## src/rtl/hazard_stall_unit.sv

```systemverilog
// Load-use and ID-branch hazard detection with multi-cycle stall sequencing.
// Define HAZARD_BRANCH_ID_EN to enable the branch hazards resolved in ID.
module hazard_stall_unit #(
  parameter int REG_AW     = 5,
  parameter int LOAD_STALL = 1
) (
  input  logic              clk,
  input  logic              reset,
  input  logic              id_valid,
  input  logic [REG_AW-1:0] id_rs,
  input  logic [REG_AW-1:0] id_rt,
  input  logic              id_uses_rs,
  input  logic              id_uses_rt,
  input  logic              id_is_branch,
  input  logic              ex_regwrite,
  input  logic              ex_memread,
  input  logic [REG_AW-1:0] ex_rd,
  input  logic              mem_memread,
  input  logic              mem_regwrite,
  input  logic [REG_AW-1:0] mem_rd,
  input  logic              flush,
  output logic              pc_write,
  output logic              ifid_write,
  output logic              idex_bubble,
  output logic              stall_active,
  output logic [15:0]       stall_count
);

  localparam logic [0:0] IDLE  = 1'b0;
  localparam logic [0:0] STALL = 1'b1;

  localparam logic [3:0] LS  = 4'(LOAD_STALL);
  localparam logic [3:0] LS1 = 4'(LOAD_STALL + 1);

  logic [0:0] state;
  logic [3:0] cnt;
  logic [3:0] need;
  logic       exHit;
  logic       hazard;
  logic       stall;

  function automatic logic match(
    input logic              useFlag,
    input logic [REG_AW-1:0] src,
    input logic [REG_AW-1:0] dst,
    input logic              wr
  );
    return useFlag && (src == dst) && (dst != '0) && wr;
  endfunction

`ifdef HAZARD_BRANCH_ID_EN
  logic memHit;
`else
  logic unusedBranchIns;
  assign unusedBranchIns =
    ^{id_is_branch, mem_memread, mem_regwrite, mem_rd};
`endif

  // need = largest stall length among all coexisting hazards
  always_comb begin
    need  = 4'd0;
    exHit = match(id_uses_rs, id_rs, ex_rd, ex_regwrite)
          | match(id_uses_rt, id_rt, ex_rd, ex_regwrite);
    if (ex_memread && exHit && LS > need)
      need = LS;
`ifdef HAZARD_BRANCH_ID_EN
    memHit = match(id_uses_rs, id_rs, mem_rd, mem_regwrite)
           | match(id_uses_rt, id_rt, mem_rd, mem_regwrite);
    if (id_is_branch) begin
      if (exHit && !ex_memread && need < 4'd1)
        need = 4'd1;
      if (exHit && ex_memread && LS1 > need)
        need = LS1;
      if (mem_memread && memHit && LS > need)
        need = LS;
    end
`endif
  end

  assign hazard = (state == IDLE) && id_valid && !flush
                && (need != 4'd0);

  assign stall = reset
               && (hazard || (state == STALL && !flush));

  assign pc_write     = !stall;
  assign ifid_write   = !stall;
  assign stall_active = stall;
  assign idex_bubble  = reset && (stall || flush);

  always_ff @(posedge clk or negedge reset) begin
    if (!reset) begin
      state       <= IDLE;
      cnt         <= 4'd0;
      stall_count <= 16'd0;
    end else begin
      if (stall && stall_count != 16'hFFFF)
        stall_count <= stall_count + 16'd1;
      unique case (1'b1)
        (state == IDLE): begin
          if (hazard && need > 4'd1) begin
            state <= STALL;
            cnt   <= need - 4'd1;
          end
        end
        (state == STALL): begin
          if (flush || cnt <= 4'd1) begin
            state <= IDLE;
            cnt   <= 4'd0;
          end else begin
            cnt <= cnt - 4'd1;
          end
        end
        default: begin
          state <= IDLE;
          cnt   <= 4'd0;
        end
      endcase
    end
  end

endmodule

```

## config.mk

```make
export PLATFORM = ihp-sg13g2
export DESIGN_NAME = hazard_stall_unit
export DESIGN_NICKNAME = d
export VERILOG_FILES = /design/src/rtl/hazard_stall_unit.sv
export SDC_FILE = /design/constraint.sdc
export NUM_CORES = 1
export LEC_CHECK = 0
export ABC_AREA = 1
export BUFFER_PORTS_ARGS = -buffer_cell sg13g2_buf_4
export CORE_MARGIN = 17
export CORE_UTILIZATION = 40
export DETAILED_ROUTE_END_ITERATION = 8
export PLACE_DENSITY_LB_ADDON = 0.3
export SETUP_SLACK_MARGIN = 0.3
export SYNTH_ARGS = -nofsm -noshare
export SYNTH_HDL_FRONTEND = slang
export SYNTH_SLANG_ARGS = --single-unit
```

## constraint.sdc

```tcl
create_clock -name clk -period 2.3 [get_ports clk]
set_clock_uncertainty 0.15 [all_clocks]
set_input_delay 0.23 -clock clk [delete_from_list [all_inputs] [get_ports clk]]
set_output_delay 0.23 -clock clk [all_outputs]
set_load 0.02 [all_outputs]
```

======== After elaboration in Yosys (flattened, before gate mapping) ========
Index checks and enable logic that the tools add are counted.
storage, ports and cells
  bits in registers ....................... 21
  RAM bits ................................ 0
  word-level logic and storage cells ...... 43
  memories ................................ 0
  latch bits .............................. 0
  output and inout bits ................... 20
  ROM bits ................................ 0
  bits of input ports ..................... 31
cells by class
  add/sub/neg operators ................... 3
  muxes and demuxes ....................... 7
  reduce and logical (&&, ||, !) cells .... 22
  bitwise operators ....................... 2
  shift-type cells ........................ 0
  divide/modulo/power cells ............... 0
  equal/unequal tests ..................... 4
  order comparisons ....................... 2
  multipliers ............................. 0
operators with widths
  kind                                                             count
  adder 16 x 1 -> 16 bit (second input constant)                   1
  inequality test 16 bit (second input constant)                   1
  logical AND 1 bit                                                15
  equality test 5 bit                                              2
  2-to-1 mux 4 bit                                                 2
  one-hot mux 4 bit (2 select lines)                               1
  nonzero test 5 bit                                               1
  less-or-equal comparator 4 x 1 -> 1 bit (second input constant)  1
  nonzero test 4 bit                                               1
  subtractor 4 x 1 -> 4 bit (second input constant)                1
  logical OR 1 bit                                                 3
  2-to-1 mux 1 bit                                                 3
  zero test 1 bit                                                  2
  inequality test 2 x 1 -> 1 bit (second input constant)           1
  one-hot mux 1 bit (2 select lines)                               1
  subtractor 1 x 1 -> 2 bit (second input constant)                1
  greater-than comparator 1 bit (second input constant)            1
  NOT 1 bit                                                        1
  bitwise OR 1 bit                                                 1

======== Logic depth before layout (Yosys ltp) ========
Gate-level depths: netlist (run 1).
  word-level depth ........................ 13
  gate-level depth with buffers ........... 12
  depth with buffers taken out ............ 11

======== Worst setup path before layout (run 1) ========
OpenSTA, ideal clock, no wires.
  kind .................................... reg-to-reg
  start ................................... register stall_count[0]
  end ..................................... register stall_count[5]
  cell stages (with the launch flop) ...... 13
  data arrival time ....................... 1.551 ns
  buffers on the path ..................... 2
  required time ........................... 2.031 ns
  setup slack ............................. 0.480 ns
  period minus slack after synthesis ...... 1.820 ns
  cell sequence ........................... dfrbpq_1 -> nand2_2 -> nor3_2 -> nand4_1 -> nor3_2 -> nand3_1 -> nor3_2 -> nand3_1 -> buf_4 -> nand2_2 -> buf_8 -> nand2_1 -> nand2_1
between the ends
  cells in the longest elaborated chain, start to end .. 2
  elaborated cells between the ends (all ways) .. 3
ends and longest elaborated chain
  element                                                         RTL line  source
  from (decl)                                                     26        output logic [15:0] stall_count
  from (signal assigned)                                          98        stall_count <= stall_count + 16'd1;
  branches (longest 2 deep; another with adder 16 x 1 -> 16 bit)  --
Several ways; the timed one is not identified.
A chain may end at the register's enable or synchronous reset.

======== Final worst setup path (run 1) ========
  start ................................... register stall_count[1]
  end ..................................... register stall_count[6]
The elaborated chain is that of the path after synthesis.

==> run_results.csv, run 1 <==
group,metric,value,unit
floorplanning,row_count,19,
yosys,post_synth.cell_area_avg,13.74,sq um
floorplanning,start_util,42.87,%
global_routing,grt_util_all_layers,5.372,%
yosys,yosys-top-cells-area,"sg13g2_dfrbpq_1 44%, sg13g2_nand2_1 12%, sg13g2_nand3_1 6.9%",
route,via_per_inst,5.085,
yosys,post_synthesis_net_count,202,
setup_path,arrival,1.78,ns
clock_network,cts_tree,"built",
yosys,netlist_top_cells_count,"40 x sg13g2_nand2_1, 23 x sg13g2_inv_1, 21 x sg13g2_dfrbpq_1",
yosys,synth-seq-cells,21,
floorplanning,dieHeight,110.6,microns
timing,setup_viol,0,
yosys,synth_most_common_cell,"sg13g2_nand2_1",
placement,gp_congestion,0.5625,
min_path,hold_class,"in2reg",
job,max-cap-violations,0,
yosys,proportion_of_synthesized_chip_area_in_sequential_cells,43.78,%
timing,tightestPinTransition,0.2221,ns
route,wire_per_inst,19.09,microns
timing,minimum_clock_period,1.855,ns
clock_network,cts-hold-fix-buffers,0,
power_and_ir_drop,power.static_leakage,160.4,nW
clock_network,worstSkewPairLatency,0.19,ns
power_and_ir_drop,power.ir.vdd_worst,2032,uV
timing,drv_fanout,0,
clock_network,clk_pin_slew_worst_paths,0.04,ns
timing,final.setup.tns,0,ns
setup_path,timing.setup.critical_path_class,"reg2reg",
yosys,synth_area,2350,sq um
yosys,syn-instance-count,171,
clock_network,cts_sinks,21,
setup_path,critical_path.n_buffers_inverters,2,
setup_path,crit_fanout,8,
placement,io_buffer_count,42,
global_routing,grt_antenna_before_repair,0,
route,route.final.wire_length,4487,microns
layout,layout-drive-gt1-share,25.11,%
clock_network,tritoncts.num_buffers,5,
outcome,outcome,"completed",
power_and_ir_drop,cellPowerDensity,223.0,nW/um^2
setup_path,path_delay_family,"simple AND/OR/NAND/NOR gates",
layout,antennaDiodeCount,0,
yosys,ys_dominant_reg_cell,"sg13g2_dfrbpq_1",
route,number_of_remaining_drc_errors,0,
layout,number_of_fill_cells_in_the_layout,331,
setup_path,crit_path_start_kind,"register",
yosys,count_of_synthesis_stage_warnings_from_yosys,1,
placement,dp_cells,216,
setup_path,worst_r2r_path_cells,11,
setup_path,worstSetupEndpointType,"register",
timing,final_min_period_over_clock_period,80.65,%
floorplanning,die_width,110.6,microns
route,detailedRoute.firstIterationViolations,63,
layout,syn2layout_area_growth,33.13,%
setup_path,worst_path_max_delay_cell,"sg13g2_dfrbpq_1",
route,vias,1195,
timing,achievable-frequency,539.1,MHz
clock_network,clockRootBuffer,"sg13g2_buf_4",
global_routing,largest_net_degree_at_the_start_of_global_routing,9,
floorplanning,core,5481,sq um
layout,finalNonFillerCells,235,
setup_path,worst_ep_required_time,2.23,ns
clock_network,clock_path_buffers,2,
layout,nets_finish,265,
floorplanning,tap-cell-count,0,
min_path,hold_depth,3,
floorplanning,pin_count,51,
global_routing,grt_overflow_total,0,
clock_network,cts-htree-levels,2,
route,antenna_left,0,
timing,timing.slew.headroom,91.14,%
timing,finalHoldViolations,0,
global_routing,wire_length_of_the_first_global_routing_pass,7264,microns
yosys,post-synth-top-area-cell,"sg13g2_dfrbpq_1",
setup_path,critical_path_cell_count,11,
timing,rsz0062_at_grt,"no",
layout,postLayoutCoreUtil,57.07,%
placement,hpwl,3608,microns
global_routing,vias_in_the_first_global_route,1241,
setup_path,worstPathCellList,"nand2_2, nor3_2, nand4_1, nor3_2, nand3_1, nor3_2, nand3_1, buf_2, buf_2, nand3_1, nand2_1",
setup_path,timing.critical_path.slowest_cell_delay,0.23,ns
yosys,post_synth_num_cell_types,21,
route,detailedRoute.firstPassIterationCount,4,
floorplanning,design.die.area,12240,sq um
timing,report.final.slew_viol_count,0,
yosys,synth_largest_type_area_fraction,43.78,%
## worst reg2reg max path: stages (launching register included)
cell and delay [ns]:
sg13g2_dfrbpq_1 0.23, sg13g2_nand2_2 0.10, sg13g2_nor3_2 0.15, sg13g2_nand4_1 0.19, sg13g2_nor3_2 0.13, sg13g2_nand3_1 0.12, sg13g2_nor3_2 0.14, sg13g2_nand3_1 0.16
sg13g2_buf_2 0.14, sg13g2_buf_2 0.12, sg13g2_nand3_1 0.05, sg13g2_nand2_1 0.05
## metal layers
layer	routed length (microns)	GRT usage, %
Metal4	70	0
Metal5	0	0
Metal2	2305	13.14
Metal3	2111	8.862
## flip-flops by register name, summed over array words and instances (netlist names)
| register | flops |
|---|---|
| state | 1 |
| cnt | 4 |
| stall_count | 16 |
## metrics by stage
stage               power (mW)  worst slack [ns]  hold WS, ns  cell area, sq um
finish                  0.6977            0.4451      0.09008              3128
detailed placement      0.5361            0.2577       0.1178              2950
global route            0.7215            0.2861      0.08687              3128
global placement        0.5356            0.3022       0.1105              2950
CTS                     0.6995            0.3541      0.08969              3054
floorplan               0.5025            0.4797      0.09901              2350
## cell type report
class,instances,area (sq um),share of cell area [%]
Clock buffer,5,72.58,2.320
Timing Repair Buffer,61,754.8,24.13
Sequential cell,21,1031,32.95
Multi-Input combinational cell,122,1129,36.08
Inverter,23,125.2,4.002
Clock inverter,3,16.33,0.5220
## placed cells by master (no fill, tap or decap), types with 7 or more instances in the layout
cell             instances
sg13g2_dfrbpq_1         20
sg13g2_xor2_1            8
sg13g2_nor2_1            9
sg13g2_nand2_1          40
sg13g2_nand3_1          18
sg13g2_nor2b_1          10
sg13g2_buf_1            15
sg13g2_inv_1            26
sg13g2_buf_4            47
sg13g2_o21ai_1           9
sg13g2_a21oi_1           7
## what timing repair did
item	in CTS	in global routing
endpoints found under the setup margin	9	9
resized for setup	0	4
pin swaps	2	4
setup buffers	2	9
hold endpoints to repair	0	0
## kinds of logic (layout without fill, tap and decap cells)
kind of cell	after synthesis	count (layout)	synth area share (%)
DFF	21	21	43.78
xor gates and xnor gates	12	12	7.413
and+or+nand+nor	92	92	33.28
buffers and inverters	28	92	8.185
AOI/OAI and AO/OA	18	18	7.336
## power by group
part	switching, mW	internal [mW]
clock	0.0832	0.0839
sequential	0.00163	0.480
combinational	0.0197	0.0293
total	0.104	0.593
## final timing paths
| kind | startpoint | end | slack, ns |
|---|---|---|---|
| max in group asynchronous | reset | stall_count[14] | 1.61 |
| max | stall_count[1] | stall_count[6] | 0.45 |
| min in group asynchronous | reset | stall_count[12] | 0.10 |
| min reg2reg | cnt[3] | cnt[3] | 0.13 |
| min | flush | cnt[3] | 0.09 |
| max reg2reg | stall_count[1] | stall_count[6] | 0.45 |
Power figures use the tool's default switching activity.
==> run 2: changes to the inputs <==
--- a/config.mk
+++ b/config.mk
@@ -5,7 +5,7 @@
 export SDC_FILE = /design/constraint.sdc
 export NUM_CORES = 1
 export LEC_CHECK = 0
-export ABC_AREA = 1
+export ABC_AREA = 0
 export BUFFER_PORTS_ARGS = -buffer_cell sg13g2_buf_4
 export CORE_MARGIN = 17
 export CORE_UTILIZATION = 40
==> constraint.sdc (replaced) <==
create_clock -name clk -period 1.7 [get_ports clk]
set_clock_uncertainty 0.15 [all_clocks]
set_input_delay 0.17 -clock clk [delete_from_list [all_inputs] [get_ports clk]]
set_output_delay 0.17 -clock clk [all_outputs]
set_load 0.02 [all_outputs]
==> run 2 against run 1 <==
  * Area after synthesis decreased by 9.7%
  * Design area up 3.8%
  * Cell count fell by 11%
  * Clock-buffer cell count is the same
  * Global-route usage is 0.82 points higher
==> run_results.csv, run 2 <==
group,metric,value,unit
setup_path,timing.setup.critical_path_class,"in2out",
setup_path,worstSetupEndpointType,"primary output",
timing,tightestPinTransition,0.1899,ns
yosys,post-synth-top-area-cell,"sg13g2_dfrbpq_1",
setup_path,worst_ep_required_time,1.38,ns
clock_network,cts-htree-levels,2,
floorplanning,row_count,18,
yosys,count_of_synthesis_stage_warnings_from_yosys,1,
yosys,synth.area.mux_share,1.711,%
global_routing,largest_net_degree_at_the_start_of_global_routing,9,
yosys,post_synth_num_cell_types,26,
placement,io_buffer_count,42,
floorplanning,die_width,106.8,microns
layout,mostFrequentLayoutCell,"sg13g2_buf_1",
route,wire_per_inst,25.54,microns
floorplanning,design.die.area,11410,sq um
timing,report.final.slew_viol_count,0,
route,number_of_remaining_drc_errors,0,
outcome,outcome,"completed",
timing,setup_viol,0,
floorplanning,dieHeight,106.8,microns
clock_network,cts_tree,"built",
clock_network,cts-hold-fix-buffers,0,
floorplanning,start_util,43.01,%
timing,finalHoldViolations,0,
yosys,netlist_top_cells_count,"21 x sg13g2_dfrbpq_1, 14 x sg13g2_xnor2_1, 13 x sg13g2_nand4_1",
clock_network,cts_sinks,21,
setup_path,arrival,1.18,ns
global_routing,grt_util_all_layers,6.194,%
placement,dp_cells,166,
setup_path,crit_fanout,3,
timing,final.setup.tns,0,ns
layout,commonest_cells_after_routing_fill_and_taps_aside,"43 x sg13g2_buf_1, 42 x sg13g2_buf_4, 14 x sg13g2_xnor2_1",
yosys,post_synth.cell_area_avg,17.82,sq um
yosys,synth_area,2121,sq um
layout,finalNonFillerCells,210,
timing,final_min_period_over_clock_period,88.39,%
layout,antennaDiodeCount,0,
yosys,post_synthesis_net_count,150,
route,via_per_inst,5.857,
layout,number_of_fill_cells_in_the_layout,236,
route,detailedRoute.firstPassIterationCount,4,
clock_network,worstSkewPairLatency,0.19,ns
placement,gp_congestion,0.5487,
layout,syn2layout_area_growth,53.12,%
layout,postLayoutCoreUtil,65.86,%
yosys,yosys-top-cells-area,"sg13g2_dfrbpq_1 49%, sg13g2_xnor2_1 9.6%, sg13g2_nand4_1 6.7%",
timing,rsz0062_at_grt,"yes",
layout,nets_finish,240,
yosys,syn-instance-count,119,
yosys,synth_compound_gate_area_share,4.616,%
layout,top_register,"stall_count",
yosys,synth_largest_type_area_fraction,48.50,%
yosys,post_synth_and_or_nand_nor_area_fraction,25.49,%
power_and_ir_drop,power.ir.vdd_worst,2351,uV
clock_network,clk_pin_slew_worst_paths,0.04,ns
layout,largest_reg_flops,16,
clock_network,tritoncts.num_buffers,5,
yosys,largest_family_of_logic_cells_by_synthesized_area,"simple AND/OR/NAND/NOR gates",
route,vias,1230,
floorplanning,core,4932,sq um
global_routing,vias_in_the_first_global_route,1101,
timing,achievable-frequency,665.5,MHz
global_routing,grt_overflow_total,0,
power_and_ir_drop,cellPowerDensity,300.1,nW/um^2
global_routing,wire_length_of_the_first_global_routing_pass,7545,microns
layout,layout-drive-gt1-share,30.95,%
placement,hpwl,3610,microns
timing,drv_fanout,0,
yosys,ys_dominant_reg_cell,"sg13g2_dfrbpq_1",
yosys,yosys.area_share.xor_xnor,15.74,%
power_and_ir_drop,fin_total_pwr,0.9746,mW
clock_network,clock_path_buffers,2,
floorplanning,tap-cell-count,0,
layout,layout_top_registers,"stall_count x16, cnt x4, state x1",
min_path,hold_class,"in2async",
job,max-cap-violations,0,
route,antenna_left,0,
yosys,synth_most_common_cell,"sg13g2_dfrbpq_1",
yosys,synth-seq-cells,21,
timing,timing.slew.headroom,92.43,%
yosys,proportion_of_synthesized_chip_area_in_sequential_cells,48.50,%
setup_path,crit_path_start_kind,"input pin",
power_and_ir_drop,power.static_leakage,134.7,nW
floorplanning,pin_count,51,
route,detailedRoute.firstIterationViolations,118,
timing,minimum_clock_period,1.503,ns
route,route.final.wire_length,5364,microns
global_routing,grt_antenna_before_repair,0,
clock_network,clockRootBuffer,"sg13g2_buf_4",
run 2: changes by cell type after synthesis, sizes merged, moves of 5 or more:
cell | before | now
nor2 | 9 | 4
and2 | 1 | 8
nor2b | 10 | 2
a21oi | 8 | 0
nand2 | 43 | 4
nand4 | 2 | 13
and4 | 0 | 5
xnor2 | 4 | 14
nand3 | 18 | 5
inv | 23 | 4
nand2b | 0 | 6
run 2: final cells by class:
cell class	instances	area, sq um	share of cell area [%]
Inverter	4	27.22	0.8380
Multi-Input combinational cell	89	1036	31.90
Clock buffer	5	72.58	2.235
Clock inverter	3	16.33	0.5028
Timing Repair Buffer	88	1052	32.40
Sequential cell	21	1043	32.12
run 2: final timing paths:
path                                 start               to  slack [ns]  depth (start not counted)
max                               id_rt[1]         pc_write        0.20                          9
min                                  reset           cnt[0]        0.03                          1
max reg2reg                stall_count[10]   stall_count[3]        0.31                          7
min reg2reg                         cnt[3]           cnt[3]        0.13                          1
max in group asynchronous            reset  stall_count[15]        0.99                          3
min in group clk                     flush           cnt[3]        0.07                          3
run 2: cells by family (layout without fill, tap and decap cells):
family,Yosys count,after routing
XOR/XNOR,23,23
flip-flops,21,21
AO/OA/AOI/OAI,10,10
buffers and inverters,9,100
AND/OR/NAND/NOR,54,54
multiplexers,2,2
run 2: where the power goes:
group	total [mW]	switching, mW	internal [mW]
Combinational	0.0857	0.0331	0.0525
Sequential	0.660	0.000955	0.659
Clock	0.229	0.115	0.114
Total	0.975	0.149	0.826
run 2: timing repair:
action | in CTS | in global routing
setup endpoints to repair | 16 | 19
gates resized for setup | 12 | 9
setup buffers | 8 | 28
pin swaps | 10 | 14
run 2: critical path: stages:
cell and delay [ns]:
sg13g2_buf_16 0.06, sg13g2_xor2_1 0.11, sg13g2_nor4_2 0.16, sg13g2_a22oi_1 0.11
sg13g2_o21ai_1 0.19, sg13g2_buf_2 0.14, sg13g2_and2_2 0.13, sg13g2_inv_4 0.04
sg13g2_buf_8 0.07
run 2: metal layers:
layer / wire length (microns) / up-vias / GRT usage, %
Metal1: - / 618 / -
Metal3: 2134 / 68 / 9.319
Metal4: 405 / 2 / 0.1713
Metal5: 11 / - / 0
Metal2: 2812 / 542 / 16.15
run 2: per-stage QoR:
step                hold WS (ns)  setup WS [ns]  instance area (sq um)
finish                   0.03105         0.1974                   3248
floorplan                 0.1044         0.3019                   2126
CTS                      0.02777         0.2512                   2990
detailed placement        0.1227        0.04997                   2747
global route             0.02151         0.1477                   3248
global placement          0.1156        0.06556                   2747
==> run 3: changes to the inputs <==
==> constraint.sdc (replaced) <==
create_clock -name clk -period 1.6 [get_ports clk]
set_clock_uncertainty 0.15 [all_clocks]
set_input_delay 0.16 -clock clk [delete_from_list [all_inputs] [get_ports clk]]
set_output_delay 0.16 -clock clk [all_outputs]
set_load 0.02 [all_outputs]
==> run 3 against run 2 <==
  * Sequential power rose by 6.4%
  * Worst hold slack got worse by 0.0046 ns
  * Core utilization fell by 0.92 points
  * Via count fell by 7.8%
  * Worst setup slack improved by 0.027 ns
  * Die area did not move
  * First-iteration DRC count fell by 19%
  * Sequential share of layout area rose by 0.62 points
  * Largest power group unchanged
==> run_results.csv, run 3 (synthesis gave the netlist of run 2 again) <==
group,metric,value,unit
global_routing,grt_util_all_layers,6.111,%
timing,achievable-frequency,727.1,MHz
power_and_ir_drop,fin_total_pwr,1.030,mW
setup_path,worstSetupEndpointType,"primary output",
timing,setup_viol,0,
layout,commonest_cells_after_routing_fill_and_taps_aside,"42 x sg13g2_buf_4, 27 x sg13g2_buf_1, 14 x sg13g2_xnor2_1",
clock_network,clk_pin_slew_worst_paths,0.05,ns
layout,syn2layout_area_growth,50.98,%
floorplanning,design.die.area,11410,sq um
timing,report.final.slew_viol_count,0,
clock_network,clock_path_buffers,2,
layout,antennaDiodeCount,0,
clock_network,cts-htree-levels,2,
layout,postLayoutCoreUtil,64.94,%
setup_path,arrival,1.07,ns
setup_path,worst_ep_required_time,1.29,ns
global_routing,vias_in_the_first_global_route,1140,
layout,seqCellArea,1049,sq um
floorplanning,row_count,18,
timing,rsz0062_at_grt,"yes",
layout,number_of_fill_cells_in_the_layout,241,
timing,drv_fanout,0,
route,number_of_remaining_drc_errors,0,
power_and_ir_drop,seq_power_share,68.1,%
clock_network,cts_tree,"built",
timing,final_min_period_over_clock_period,85.95,%
setup_path,crit_path_start_kind,"input pin",
clock_network,clockRootBuffer,"sg13g2_buf_4",
outcome,outcome,"completed",
global_routing,largest_net_degree_at_the_start_of_global_routing,9,
layout,area_occupied_by_multi_input_gates,1049,sq um
layout,nets_finish,233,
timing,final.setup.tns,0,ns
setup_path,timing.setup.critical_path_class,"in2out",
global_routing,wire_length_of_the_first_global_routing_pass,7488,microns
placement,dpl-instance-area,2769,sq um
placement,gp_congestion,0.5719,
setup_path,crit_fanout,5,
clock_network,tritoncts.num_buffers,5,
power_and_ir_drop,netSwitchingPower,0.1545,mW
route,detailedRoute.firstPassIterationCount,4,
route,via_per_inst,5.586,
layout,largest_reg_flops,16,
layout,layout.cell_area.non_filler,3202,sq um
timing,finalHoldViolations,0,
timing,finalWorstSetupSlack,0.2247,ns
placement,hpwl,3553,microns
floorplanning,tap-cell-count,0,
power_and_ir_drop,power.share.switching,15.00,%
power_and_ir_drop,cell_internal_pwr,0.8752,mW
power_and_ir_drop,power.ir.vdd_worst,1793,uV
placement,dpl_worst_slack,0.02312,ns
route,vias,1134,
power_and_ir_drop,p_comb_share,8.6,%
floorplanning,dieHeight,106.8,microns
route,antenna_left,0,
timing,tightestPinTransition,0.2083,ns
clock_network,cts_sinks,21,
route,wire_per_inst,24.04,microns
global_routing,grt_antenna_before_repair,0,
power_and_ir_drop,power.static_leakage,135.1,nW
timing,timing.slew.headroom,91.69,%
min_path,hold_class,"in2reg",
route,detailedRoute.firstIterationViolations,95,
route,route.final.wire_length,4880,microns
layout,mostFrequentLayoutCell,"sg13g2_buf_4",
power_and_ir_drop,clkPwrFrac,23.3,%
layout,top_register,"stall_count",
floorplanning,start_util,43.01,%
timing,minimum_clock_period,1.375,ns
job,max-cap-violations,0,
layout,layout-drive-gt1-share,38.42,%
floorplanning,core,4932,sq um
floorplanning,die_width,106.8,microns
global_routing,grt_overflow_total,0,
placement,io_buffer_count,42,
layout,layout_top_registers,"stall_count x16, cnt x4, state x1",
clock_network,worstSkewPairLatency,0.19,ns
floorplanning,pin_count,51,
power_and_ir_drop,cellPowerDensity,321.6,nW/um^2
## run 3: changes by cell type in the layout (fill, tap and decap cells not counted), sizes merged
cell | before | now
buf | 93 | 85
dlygate4sd3 | 0 | 1
## run 3: path summary, 6_finish.rpt
check | start | endpoint | slack [ns] | depth (start not counted)
min in group asynchronous | reset | stall_count[15] | 0.16 | 2
max in group asynchronous | reset | stall_count[3] | 0.87 | 2
setup reg to reg | stall_count[0] | stall_count[12] | 0.26 | 7
setup / recovery | ex_rd[4] | pc_write | 0.22 | 9
hold / removal | reset | stall_count[2] | 0.03 | 3
hold reg to reg | cnt[3] | cnt[3] | 0.13 | 1
## run 3: critical path, cell delays in order
cell and delay, ns:
sg13g2_buf_8 0.06, sg13g2_xor2_1 0.11, sg13g2_nor4_2 0.16, sg13g2_a22oi_1 0.11, sg13g2_o21ai_1 0.10, sg13g2_buf_2 0.12
sg13g2_and2_2 0.13, sg13g2_inv_4 0.04, sg13g2_buf_8 0.07
## run 3: per-stage QoR
| step | cells | hold slack, ns |
|---|---|---|
| 2_1_floorplan | 119 | 0.1044 |
| 3_3_place_gp | 167 | 0.1144 |
| 3_5_place_dp | 167 | 0.1243 |
| 4_1_cts | 192 | 0.007380 |
| 5_1_grt | 203 | 0.02501 |
| 6_report | 203 | 0.02645 |
## run 3: power groups by stage
stage | Combinational (mW) | Sequential, mW | Clock [mW]
floorplan | 0.0231 | 0.712 | 0
global placement | 0.0714 | 0.711 | 0
detailed placement | 0.0740 | 0.711 | 0
CTS | 0.0837 | 0.701 | 0.248
global route | 0.0952 | 0.701 | 0.269
finish | 0.0884 | 0.702 | 0.240
## run 3: routing by layer
layer | GRT usage (%) | routed length (microns) | vias to the layer above
Metal1 | - | - | 606
Metal4 | 0 | 204 | 0
Metal3 | 9.123 | 2064 | 36
Metal2 | 16.19 | 2611 | 492
Metal5 | 0 | 0 | -
## run 3: layout make-up
type / count / share of cell area (%)
clock inverters: 3 / 0.5099
multi-input cells: 89 / 32.75
inverters: 4 / 0.8499
clock buffers: 5 / 2.266
repair buffers: 81 / 30.88
flip-flops and latches: 21 / 32.75
## run 3: repair_timing
item,4_1_cts,5_1_grt
pin swaps,11,11
hold buffers,0,1
hold endpoints to repair,0,2
endpoints found under the setup margin,18,19
setup buffers,17,10
resized for setup,13,10
